$ cat src/rtl/dummy_apb_timer_array.sv
// APB3 slave with NUM_CH independent up-counters: compare, auto-reload or one-shot stop, and a
// level interrupt per channel. Channel c sits at byte base c*0x10 (CTRL, CMP, VAL, STATUS).
module dummy_apb_timer_array #(
  parameter int NUM_CH         = 2,
  parameter int CNT_WIDTH      = 32,
  parameter int APB_ADDR_WIDTH = 12
) (
  input  logic                      clk_i,
  input  logic                      rst_i,
  input  logic [APB_ADDR_WIDTH-1:0] paddr_i,
  input  logic                      psel_i,
  input  logic                      penable_i,
  input  logic                      pwrite_i,
  input  logic [31:0]               pwdata_i,
  output logic [31:0]               prdata_o,
  output logic                      pready_o,
  output logic                      pslverr_o,
  output logic [NUM_CH-1:0]         irq_o
);

  localparam int IDX_W = APB_ADDR_WIDTH - 4;

  logic [IDX_W-1:0]     ch_idx;
  logic [1:0]           reg_off;
  logic                 ch_ok;
  logic                 wr_en;
  logic                 rd_en;
  logic                 unused_bits;

  logic [NUM_CH-1:0]    en_a;
  logic [NUM_CH-1:0]    ar_a;
  logic [NUM_CH-1:0]    ie_a;
  logic [NUM_CH-1:0]    evt_a;
  logic [CNT_WIDTH-1:0] cmp_a [NUM_CH];
  logic [CNT_WIDTH-1:0] val_a [NUM_CH];

  // Byte lanes below the word are not decoded; write data above CNT_WIDTH is dropped.
  assign unused_bits = ^{paddr_i[1:0], pwdata_i};

  assign ch_idx    = paddr_i[APB_ADDR_WIDTH-1:4];
  assign reg_off   = paddr_i[3:2];
  assign ch_ok     = {{(32-IDX_W){1'b0}}, ch_idx} < 32'(NUM_CH);
  assign wr_en     = psel_i & penable_i & pwrite_i;
  assign rd_en     = psel_i & penable_i & ~pwrite_i;
  assign pready_o  = 1'b1;
  assign pslverr_o = psel_i & penable_i & ~ch_ok;
  assign irq_o     = evt_a & ie_a;

  for (genvar c = 0; c < NUM_CH; c++) begin : g_ch
    logic                 en_q;
    logic                 ar_q;
    logic                 ie_q;
    logic                 evt_q;
    logic [CNT_WIDTH-1:0] cmp_q;
    logic [CNT_WIDTH-1:0] val_q;
    logic                 hit;
    logic                 match;

    assign hit   = wr_en & ch_ok & (ch_idx == IDX_W'(c));
    assign match = en_q & (val_q == cmp_q);

    // APB writes are placed last so they override the counter update on the same edge.
    always_ff @(posedge clk_i or posedge rst_i) begin
      if (rst_i) begin
        en_q  <= 1'b0;
        ar_q  <= 1'b0;
        ie_q  <= 1'b0;
        evt_q <= 1'b0;
        cmp_q <= '0;
        val_q <= '0;
      end else begin
        if (match) begin
          if (ar_q) val_q <= '0;
          else      en_q  <= 1'b0;
        end else if (en_q) begin
          val_q <= val_q + CNT_WIDTH'(1);
        end
        if (match)
          evt_q <= 1'b1;
        else if (hit && reg_off == 2'd3 && pwdata_i[0])
          evt_q <= 1'b0;
        if (hit) begin
          case (reg_off)
            2'd0: begin
              en_q <= pwdata_i[0];
              ar_q <= pwdata_i[1];
              ie_q <= pwdata_i[2];
            end
            2'd1:    cmp_q <= pwdata_i[CNT_WIDTH-1:0];
            2'd2:    val_q <= pwdata_i[CNT_WIDTH-1:0];
            default: ;
          endcase
        end
      end
    end

    assign en_a[c]  = en_q;
    assign ar_a[c]  = ar_q;
    assign ie_a[c]  = ie_q;
    assign evt_a[c] = evt_q;
    assign cmp_a[c] = cmp_q;
    assign val_a[c] = val_q;
  end

  always_comb begin
    prdata_o = '0;
    if (rd_en && ch_ok) begin
      for (int i = 0; i < NUM_CH; i++) begin
        if (ch_idx == IDX_W'(i)) begin
          case (reg_off)
            2'd0:    prdata_o = {29'b0, ie_a[i], ar_a[i], en_a[i]};
            2'd1:    prdata_o = 32'(cmp_a[i]);
            2'd2:    prdata_o = 32'(val_a[i]);
            default: prdata_o = {31'b0, evt_a[i]};
          endcase
        end
      end
    end
  end

endmodule
$ cat config.mk
export PLATFORM = asap7
export DESIGN_NAME = dummy_apb_timer_array
export DESIGN_NICKNAME = d
export VERILOG_FILES = /design/src/rtl/dummy_apb_timer_array.sv
export SDC_FILE = /design/constraint.sdc
export NUM_CORES = 1
export LEC_CHECK = 0
export BUFFER_PORTS_ARGS = -buffer_cell BUFx2_ASAP7_75t_R
export CAP_MARGIN = 10
export CORE_ASPECT_RATIO = 0.6
export CORE_MARGIN = 1
export CORE_UTILIZATION = 45
export CORNER = TC
export CTS_BUF_LIST = BUFx4_ASAP7_75t_R BUFx8_ASAP7_75t_R
export DETAILED_ROUTE_END_ITERATION = 6
export HOLD_SLACK_MARGIN = 5.0
export PLACE_DENSITY = 0.73
export SLEW_MARGIN = 5
export SYNTH_ARGS = -nofsm -noshare
export SYNTH_HDL_FRONTEND = slang
export SYNTH_SLANG_ARGS = --single-unit
$ cat constraint.sdc
# times in ps, capacitances in fF
create_clock -name clk_i -period 1103 [get_ports clk_i]
set_input_delay 110.3 -clock clk_i [delete_from_list [all_inputs] [get_ports clk_i]]
set_output_delay 110.3 -clock clk_i [all_outputs]
set_load 0.5 [all_outputs]
# Yosys cells after proc, flatten, opt, wreduce, memory -nomap -nowiden
# Index checks and enable logic that the tools add are counted.
[op_classes]
order_cmp = 1
n_mux = 27
bitwise_logic = 12
eq_ne = 6
addsub = 2
reduce_logical = 13
[op_table]
columns = ["op", "count"]
rows = [
  ["$mux 32", 13],
  ["$pmux 32 s3", 2],
  ["$add 32x1->32 const B", 2],
  ["$eq 32x32->1", 2],
  ["$mux 1", 12],
  ["$and 1x1->1", 9],
  ["$eq 8x1->1 const B", 1],
  ["$logic_not 8->1", 1],
  ["$lt 8x2->1 const B", 1],
  ["$reduce_and 2->1", 4],
  ["$logic_and 1x1->1", 5],
  ["$eq 2x2->1 const B", 2],
  ["$reduce_bool 2->1", 2],
  ["$and 2x2->2", 1],
  ["$eq 2x1->1 const B", 1],
  ["$logic_not 2->1", 1],
  ["$not 1->1", 2],
]
[word_totals]
wordCells = 73
ff_bits = 136
in_bits = 49
output_inout_bits = 36

# Logic depth before layout (Yosys ltp)
# Gate-level depths: netlist of the first run.
[logic_depth]
ltp_word = 8
depth_mapped = 10
ltp_nobuf = 7

# Worst setup path after synthesis of the first run
# Ideal clock, no wire load.
[synth_timing]
path_type = "input to output"
from = "input port paddr_i[2]"
to = "output port prdata_o[18]"
cell_stages = 8
required_ps = 992.7
setup_slack_ps = 650.6
path_buffers = 3
arrival_ps = 342.1
path_cell_list = "BUFx2 -> INVx1 -> NAND2x1 -> BUFx2 -> BUFx2 -> OA22x2 -> NAND2x1 -> OA211x2"
[synth_via]
elab_chain_cells = 5
word_cells_on_any_way = 8
classes_between = "2 x eq/ne; 5 x mux; 1 x reduce/logical"
[synth_lines]
columns = ["element", "line", "text"]
rows = [
  ["start, declared", "10", "input logic [APB_ADDR_WIDTH-1:0] paddr_i,"],
  ["$eq 2x2->1 (tied with other cells)", "110", "case (reg_off)"],
  ["$pmux 32 s3", "110", ""],
  ["$mux 32", "109", "if (ch_idx == IDX_W'(i)) begin"],
  ["$mux 32 *", "109", ""],
  ["$mux 32 *", "107", "if (rd_en && ch_ok) begin"],
  ["end, declared", "15", "output logic [31:0] prdata_o,"],
]
# Mark *: on every way between the ends. The rest lies on a longest branch, timed or not.

# Worst setup path in the final report of the first run
[layout_timing]
from = "input port paddr_i[2]"
to = "output port prdata_o[22]"
# The elaborated chain is that of the path after synthesis.

==> metrics.cfg, run 1 <==
[clock_tree]
cts_buffer_depth = 2
cts_resized = 0
clock_latency_ps = 67
holdBufCountCts = 0
root_buffer = BUFx8
cts_buffers = 17
cts_tree = done
clk_pin_slew_worst_paths_ps = 16
cts_setup_buffers = 0
htreeDepth = 4
cts.sink_count = 136

[grt]
grt_pass1_wl_um = 5670
grt_usage = 0.118
grt_pass1_vias = 9465
grt.overflow.total = 0
grtUsagem3 = 0.199
grt_start_max_net_pins = 85
m4_usage = 0.0569
grtUsagem2 = 0.314
grt.busiest_layer = M2

[worst_setup_path]
cp-start-kind = input pin
cp.required_ps = 993
arrival_ps = 483
path_max_fanout = 70
worstSetupPathType = input pin to primary output
worstSetupEndpointType = primary output

[power]
p_sw_mw = 0.114
p_leak_nw = 134
ir_drop_v = 0.000830
powerDensity_nw_per_um2 = 2320
pwr-share-comb = 0.234
clkPwrFrac = 0.360
swShare = 0.315
internal_power_mw = 0.248
p_seq_frac = 0.406

[routing]
wl_per_cell_um = 3.01
first_pass_iters = 5
viasPerCell = 8.91
postRouteWirelength_um = 3870
drt_iter0_markers = 407
drc_errors = 0
drtAntennaViolNets = 0
vias = 11461

[place]
hpwl_um = 2800
io_buffers = 81
gp_congestion = 0.627

[timing]
hold_viol = 0
setup_tns_ps = 0
finalCritPeriodShare = 0.538
finalSetupViolCount = 0
fin_hold_ws_ps = 65.8
final.setup_skew_ps = 5.69
max_slew.worst_pin.slew_ps = 274
slew_headroom = 0.145
fmax_ghz = 1.69
grt_setup_unrepaired = no
period_needed_ps = 593
slew_viol_final = 0

[die]
die_w_um = 25.0
initial_utilization = 0.461
die_area_sq_um = 395
io_pins = 85
rows = 50
core_area_sq_um = 310
die_height_um = 15.8

[layout]
area_growth_pct = 9.39
drive_above_1_share = 0.358
final_util = 0.505
fillers = 1547
layout_common_cells = TIEHIx1, DFFASRHQNx1, NAND2x1
num-nets-final = 1222
antenna_cells = 0
mostFrequentLayoutCell = TIEHIx1

[yosys]
synthArstFlopShare = 1.00
synthCells = 1013
synth_warnings = 1
syn_area_per_cell_sq_um = 0.141
synth_ff_type = DFFASRHQNx1
ys_ff_latch = 136
yosysUniqueCellTypes = 39
synth_area_sq_um = 143
synth.largest_area_cell = DFFASRHQNx1
synth_area_leaders = DFFASRHQNx1, NAND2x1, OA21x2
netlist.area_leader.share = 0.361
synth_seq_area_share = 0.361

[run]
maxCapViolations = 0

[run_status]
status = finished clean

[min_path]
worst_hold_path_type = flop to flop

per-layer routing:
metal | vias up | wire length [um]
M2 | 6416 | 1480
M4 | 81 | 715
M6 | 0 | 3
M5 | 4 | 52
M1 | 3851 | -
M3 | 1109 | 1630
M7 | - | 0
cells by family (layout without fill, tap and decap cells):
| group | after synthesis | count (layout) | share of synthesized area |
|---|---|---|---|
| AO/OA/AOI/OAI | 328 | 328 | 0.278 |
| XOR/XNOR | 70 | 70 | 0.0786 |
| buffers and inverters | 147 | 184 | 0.0656 |
| flip-flops | 136 | 136 | 0.361 |
| other | 1 | 137 | 0.000306 |
| AND/OR/NAND/NOR | 331 | 331 | 0.217 |
sequential cells by signal, indices dropped and copies added, names as in the netlist:
signal      count
g_ch.cmp_q     64
g_ch.val_q     64
g_ch.ar_q       2
g_ch.en_q       2
g_ch.evt_q      2
g_ch.ie_q       2
synthesized netlist by cell type, types with 28 or more instances:
cell type / n
AO21x1: 35
BUFx2: 64
DFFASRHQNx1: 136
INVx1: 65
NAND2x1: 114
NOR2x1: 33
OA211x2: 46
OA21x2: 90
OA22x2: 41
OAI22x1: 37
OR2x2: 28
OR3x1: 40
OR4x1: 34
XNOR2x2: 37
XOR2x2: 33
layout make-up:
class | count | area, sq um | share of cell area
Multi-Input combinational cell | 729 | 81.9 | 0.524
Sequential cell | 136 | 51.6 | 0.330
Timing Repair Buffer | 87 | 6.43 | 0.0411
Tie cell | 137 | 5.99 | 0.0383
Clock buffer | 29 | 4.42 | 0.0283
Tap cell | 100 | 2.92 | 0.0187
Inverter | 65 | 2.90 | 0.0186
Clock inverter | 3 | 0.175 | 0.00112
power by group through the flow:
stage	Combinational, mW	Clock, mW	Sequential, mW
floorplan	0.0808	0	0.142
global placement	0.0829	0	0.149
detailed placement	0.0838	0	0.149
CTS	0.0839	0.130	0.146
global route	0.0883	0.135	0.148
finish	0.0848	0.130	0.147
worst paths after layout:
check	startpoint	end	slack (ps)	depth (start not counted)
setup / recovery	paddr_i[2]	prdata_o[22]	510	8
hold / removal	g_ch[0].evt_q	g_ch[0].evt_q	66	1
setup reg to reg	g_ch[0].val_q[21]	g_ch[0].val_q[12]	540	7
hold reg to reg	g_ch[0].evt_q	g_ch[0].evt_q	66	1
max in group asynchronous	rst_i	g_ch[0].cmp_q[1]	857	3
min in group asynchronous	rst_i	g_ch[0].cmp_q[18]	70	2
through the flow:
stage / setup WS [ps] / std cells / cell area [sq um] / power [mW]
finish: 510 / 1286 / 156 / 0.362
global route: 505 / 1286 / 156 / 0.371
CTS: 530 / 1286 / 156 / 0.361
detailed placement: 530 / 1254 / 152 / 0.233
global placement: 532 / 1254 / 152 / 0.232
floorplan: 626 / 1149 / 149 / 0.223
worst max-delay path, cell delays in order:
cell and delay (ps):
BUFx2 42, INVx1 42, NAND2x1 19, BUFx3 89
OA22x2 56, NAND2x1 11, OA211x2 42, BUFx2 22
(Power assumes the default switching activity.)
==> inputs of run 2 (changes only) <==
- PLACE_DENSITY: 0.73 -> 0.75
- clock period: 1103 -> 540 ps (I/O delays scaled with it)
==> metrics.cfg, run 2 (synthesis gave the netlist of run 1 again) <==
[layout]
fillers = 1504  ; -2.8%
mostFrequentLayoutCell = TIEHIx1
layout_common_cells = TIEHIx1, DFFASRHQNx1, NAND2x1
stdcell_count = 1297  ; +0.86%
final_util = 0.510  ; +0.00518
antenna_cells = 0  ; unchanged
area_growth_pct = 10.5
drive_above_1_share = 0.363  ; +0.00590
largest_registers = g_ch.cmp_q (64), g_ch.val_q (64)
final_area_sq_um = 158  ; +1.0%
num-nets-final = 1234  ; +0.98%

[routing]
dr_wl_m4_um = 755  ; +5.6%
wl_m2_um = 1430  ; -2.9%
route.m3.wl_um = 1620  ; -0.49%
first_pass_iters = 4  ; -1
drtAntennaViolNets = 0  ; unchanged
drc_errors = 0  ; unchanged
wl_per_cell_um = 2.99  ; -0.90%
postRouteWirelength_um = 3870  ; about the same
drt_iter0_markers = 381  ; -6.4%
vias = 11464  ; +0.026%
viasPerCell = 8.84  ; -0.82%

[timing]
final.setup_skew_ps = 4.69  ; -1.01 ps
slew_headroom = 0.298  ; +0.153
fin_hold_ws_ps = 12.6  ; -53.2 ps
finalCritPeriodShare = 0.855
grt_setup_unrepaired = no
finalSetupViolCount = 0  ; unchanged
hold_viol = 0  ; unchanged
fmax_ghz = 2.17
setup_tns_ps = 0  ; unchanged
max_slew.worst_pin.slew_ps = 225  ; -49.0 ps
slew_viol_final = 0  ; unchanged
period_needed_ps = 461

[worst_setup_path]
worstPathCellList = XNOR2x2, AND4x1, AND4x1, AND4x1, NAND2x1, OA211x2, AOI21x1
worstSetupEndpointType = flop
arrival_ps = 506  ; +23 ps
path_common_cell = AND4x1
path_max_fanout = 13  ; -81%
cp-start-kind = flop
worstSetupPathType = flop to flop
cp.required_ps = 585  ; -408 ps
cp_num_cells = 7  ; -1
max_stage_delay_ps = 89  ; about the same
crit_family = simple AND/OR/NAND/NOR gates
slowest_stage = DFFASRHQNx1
worst-path-buf-inv = 0  ; -4
r2r_cells = 7  ; unchanged

[min_path]
worst_hold_path_type = input pin to asynchronous set/reset pin

[die]
die_w_um = 25.0  ; unchanged
die_height_um = 15.8  ; unchanged
rows = 50  ; unchanged
initial_utilization = 0.461  ; unchanged
core_area_sq_um = 310  ; unchanged
die_area_sq_um = 395  ; unchanged
io_pins = 85  ; unchanged

[run]
maxCapViolations = 0  ; unchanged

[power]
powerDensity_nw_per_um2 = 4650  ; +100%
p_leak_nw = 138  ; +2.7%
ir_drop_v = 0.00169  ; +100%

[clock_tree]
cts_tree = done
cts_resized = 0  ; unchanged
clk_pin_slew_worst_paths_ps = 16  ; about the same
cts_buffer_depth = 2  ; unchanged
clock_latency_ps = 65  ; about the same
holdBufCountCts = 0  ; unchanged
cts_setup_buffers = 0  ; unchanged
htreeDepth = 4  ; unchanged
cts.sink_count = 136  ; unchanged
cts_buffers = 17  ; unchanged
root_buffer = BUFx8

[place]
io_buffers = 81  ; unchanged
gp_congestion = 0.651  ; +3.8%
dp_cells = 1265  ; +0.88%
place_area_sq_um = 153  ; +0.90%
hpwl_um = 2840  ; +1.4%

[grt]
grt.overflow.total = 0  ; unchanged
grt_pass1_vias = 9494  ; +0.31%
grt_pass1_wl_um = 5650  ; -0.32%
grt_start_max_net_pins = 137  ; +61%
grt_usage = 0.118  ; -0.000446

[run_status]
status = finished clean

==> run 2: cell types whose count changed in the layout (fill, tap and decap cells not counted), sizes merged <==
cell / delta
BUF: +11
==> run 2: cell type report <==
type,instances,area [sq um],share of cell area
repair buffers,99,8.24,0.0522
clock inverters,3,0.219,0.00138
well taps,100,2.92,0.0185
multi-input cells,729,81.9,0.519
tie cells,137,5.99,0.0379
inverters,65,2.90,0.0184
flip-flops and latches,136,51.6,0.326
clock buffers,28,4.17,0.0264
==> run 2: routing by layer <==
metal,share of wire,vias up,global-route usage
M2,0.37,6370,0.312
M7,0,-,0
M6,0,0,0
M5,0.017,0,0.0212
M3,0.42,1132,0.198
M4,0.19,88,0.0526
M1,-,3874,-
==> run 2: worst reg2reg max path, stage delays in order (launching register included) <==
cell and delay [ps]:
DFFASRHQNx1 89, XNOR2x2 43, AND4x1 31, AND4x1 44
AND4x1 79, NAND2x1 77, OA211x2 65, AOI21x1 13
==> run 2: final timing paths <==
check | start | to | slack, ps
min in group clk_i | pwdata_i[3] | g_ch[0].val_q[3] | 16
worst min register to register | g_ch[1].evt_q | g_ch[1].evt_q | 65
worst max register to register | g_ch[0].val_q[17] | g_ch[0].val_q[12] | 79
worst max-delay path | g_ch[0].val_q[17] | g_ch[0].val_q[12] | 79
worst min-delay path | rst_i | g_ch[0].cmp_q[19] | 13
max in group asynchronous | rst_i | g_ch[1].en_q | 422
==> run 2: metrics by stage <==
step	worst slack [ps]	total power [mW]
after floorplan	119	0.456
after global placement	95.0	0.474
after detailed placement	90.8	0.476
after CTS	89.3	0.730
after global routing	72.8	0.753
final	78.6	0.735
==> run 2: power breakdown <==
part | leakage, nW | internal, mW | switching, mW
Clock | 5.72 | 0.147 | 0.112
Sequential | 25.1 | 0.262 | 0.0380
Combinational | 107 | 0.0897 | 0.0858
Total | 138 | 0.498 | 0.236
==> inputs of run 3 (changes only) <==
- CORE_ASPECT_RATIO: 0.6 -> default
==> metrics.cfg, run 3 (synthesis gave the netlist of run 1 again) <==
[run_status]
status = finished clean

[timing]
setup_tns_ps = 0  ; unchanged
grt_setup_unrepaired = no
period_needed_ps = 464  ; +2.25 ps
finalCritPeriodShare = 0.859  ; +0.00416
finalSetupViolCount = 0  ; unchanged
final.setup_skew_ps = 5.60  ; +0.908 ps
hold_viol = 0  ; unchanged
slew_viol_final = 0  ; unchanged
fmax_ghz = 2.16  ; -0.48%
max_slew.worst_pin.slew_ps = 294  ; +69.5 ps
slew_headroom = 0.0808  ; -0.217

[layout]
final_area_sq_um = 160  ; +1.6%
antenna_cells = 0  ; unchanged
layout_common_cells = TIEHIx1, DFFASRHQNx1, NAND2x1
largest_registers = g_ch.cmp_q (64), g_ch.val_q (64)
fillers = 1621  ; +7.8%
area_growth_pct = 12.3
num-nets-final = 1266  ; +2.6%
drive_above_1_share = 0.380  ; +0.0166
mostFrequentLayoutCell = TIEHIx1

[power]
p_leak_nw = 139  ; +0.97%
ir_drop_v = 0.00197  ; +17%
powerDensity_nw_per_um2 = 4430  ; -4.8%

[clock_tree]
cts_resized = 0  ; unchanged
htreeDepth = 4  ; unchanged
clock_latency_ps = 82  ; +17 ps
holdBufCountCts = 30  ; +30
cts_tree = done
cts_setup_buffers = 0  ; unchanged
cts_buffers = 17  ; unchanged
clk_pin_slew_worst_paths_ps = 16  ; about the same
cts.sink_count = 136  ; unchanged
root_buffer = BUFx4
cts_buffer_depth = 2  ; unchanged

[worst_setup_path]
worstSetupPathType = input pin to primary output
max_stage_delay_ps = 79  ; -10 ps
path_max_fanout = 29  ; +16
worstPathCellList = BUFx2, INVx1, NAND2x1, BUFx6f, BUFx6f, OAI22x1, OA211x2, BUFx2
cp-start-kind = input pin
arrival_ps = 410  ; -96 ps
cp.required_ps = 486  ; -99 ps
worstSetupEndpointType = primary output
slowest_stage = NAND2x1

[place]
place_area_sq_um = 154  ; +0.72%
gp_congestion = 0.651  ; about the same
io_buffers = 81  ; unchanged
hpwl_um = 2750  ; -3.2%

[routing]
drt_iter0_markers = 236  ; -38%
route.m3.wl_um = 1850  ; +14%
drtAntennaViolNets = 0  ; unchanged
first_pass_iters = 4  ; unchanged
wl_m2_um = 1220  ; -15%
drc_errors = 0  ; unchanged
postRouteWirelength_um = 3650  ; -5.7%
vias = 11179  ; -2.5%
wl_per_cell_um = 2.69  ; -10%
highest_layer = M5
viasPerCell = 8.23  ; -6.9%
dr_wl_m4_um = 446  ; -41%

[die]
initial_utilization = 0.458  ; -0.00291
die_height_um = 19.8  ; +25%
die_w_um = 19.8  ; -21%
die_area_sq_um = 393  ; -0.59%
io_pins = 85  ; unchanged
rows = 65  ; +30%
core_area_sq_um = 312  ; +0.64%

[grt]
grt_pass1_vias = 9650  ; +1.6%
grt_pass1_wl_um = 5420  ; -4.0%
grt_start_max_net_pins = 99  ; -28%
grt_usage = 0.112  ; -0.00619
grt.overflow.total = 0  ; unchanged

[min_path]
worst_hold_path_type = input pin to flop

[run]
maxCapViolations = 0  ; unchanged

## run 3: critical path, delay by kind of cell
family | cells | cell delay [ps]
AOI/OAI and AO/OA | 2 | 58
buffers and inverters | 5 | 196
and+or+nand+nor | 1 | 79
## run 3: final cells by class
| cell class | instances | area (sq um) | share of cell area |
|---|---|---|---|
| multi-input combinational | 729 | 81.9 | 0.511 |
| clock buffer | 21 | 3.31 | 0.0206 |
| inverter | 65 | 2.90 | 0.0181 |
| tap | 130 | 3.79 | 0.0236 |
| timing repair buffer | 131 | 10.3 | 0.0642 |
| sequential | 136 | 51.6 | 0.321 |
| clock inverter | 10 | 0.671 | 0.00418 |
| tie | 137 | 5.99 | 0.0374 |
## run 3: metal layers
layer | vias up | track usage
M1 | 3938 | -
M2 | 6274 | 0.255
M3 | 852 | 0.232
M4 | 115 | 0.0263
M5 | 0 | 0.0305
M6 | 0 | 0
M7 | - | 0
## run 3: metrics by stage
| step | std cells | utilization | hold slack, ps | setup WS (ps) | power (mW) |
|---|---|---|---|---|---|
| 2_1_floorplan | 1149 | - | 57.4 | 119 | 0.456 |
| 6_report | 1359 | 0.515 | 8.18 | 76.3 | 0.711 |
| 5_1_grt | 1359 | 0.515 | 5.59 | 69.6 | 0.730 |
| 3_3_place_gp | 1297 | 0.495 | 64.7 | 93.3 | 0.473 |
| 3_5_place_dp | 1297 | 0.495 | 64.7 | 90.0 | 0.476 |
| 4_1_cts | 1358 | 0.514 | 5.62 | 91.8 | 0.710 |
## run 3: where the power goes
group	total, mW	internal (mW)	switching (mW)
clock network	0.234	0.122	0.113
logic	0.177	0.0918	0.0846
registers	0.300	0.262	0.0378
total	0.711	0.475	0.235
## run 3: final timing paths
path / slack [ps] / cells past startpoint / end / from
max reg2reg: 84 / 7 / g_ch[0].val_q[12] / g_ch[0].val_q[22]
min in group asynchronous: 12 / 2 / g_ch[1].val_q[4] / rst_i
min: 8 / 2 / g_ch[1].en_q / pwdata_i[0]
max in group asynchronous: 393 / 3 / g_ch[0].val_q[7] / rst_i
max: 76 / 8 / prdata_o[19] / paddr_i[2]
min reg2reg: 64 / 1 / g_ch[1].evt_q / g_ch[1].evt_q
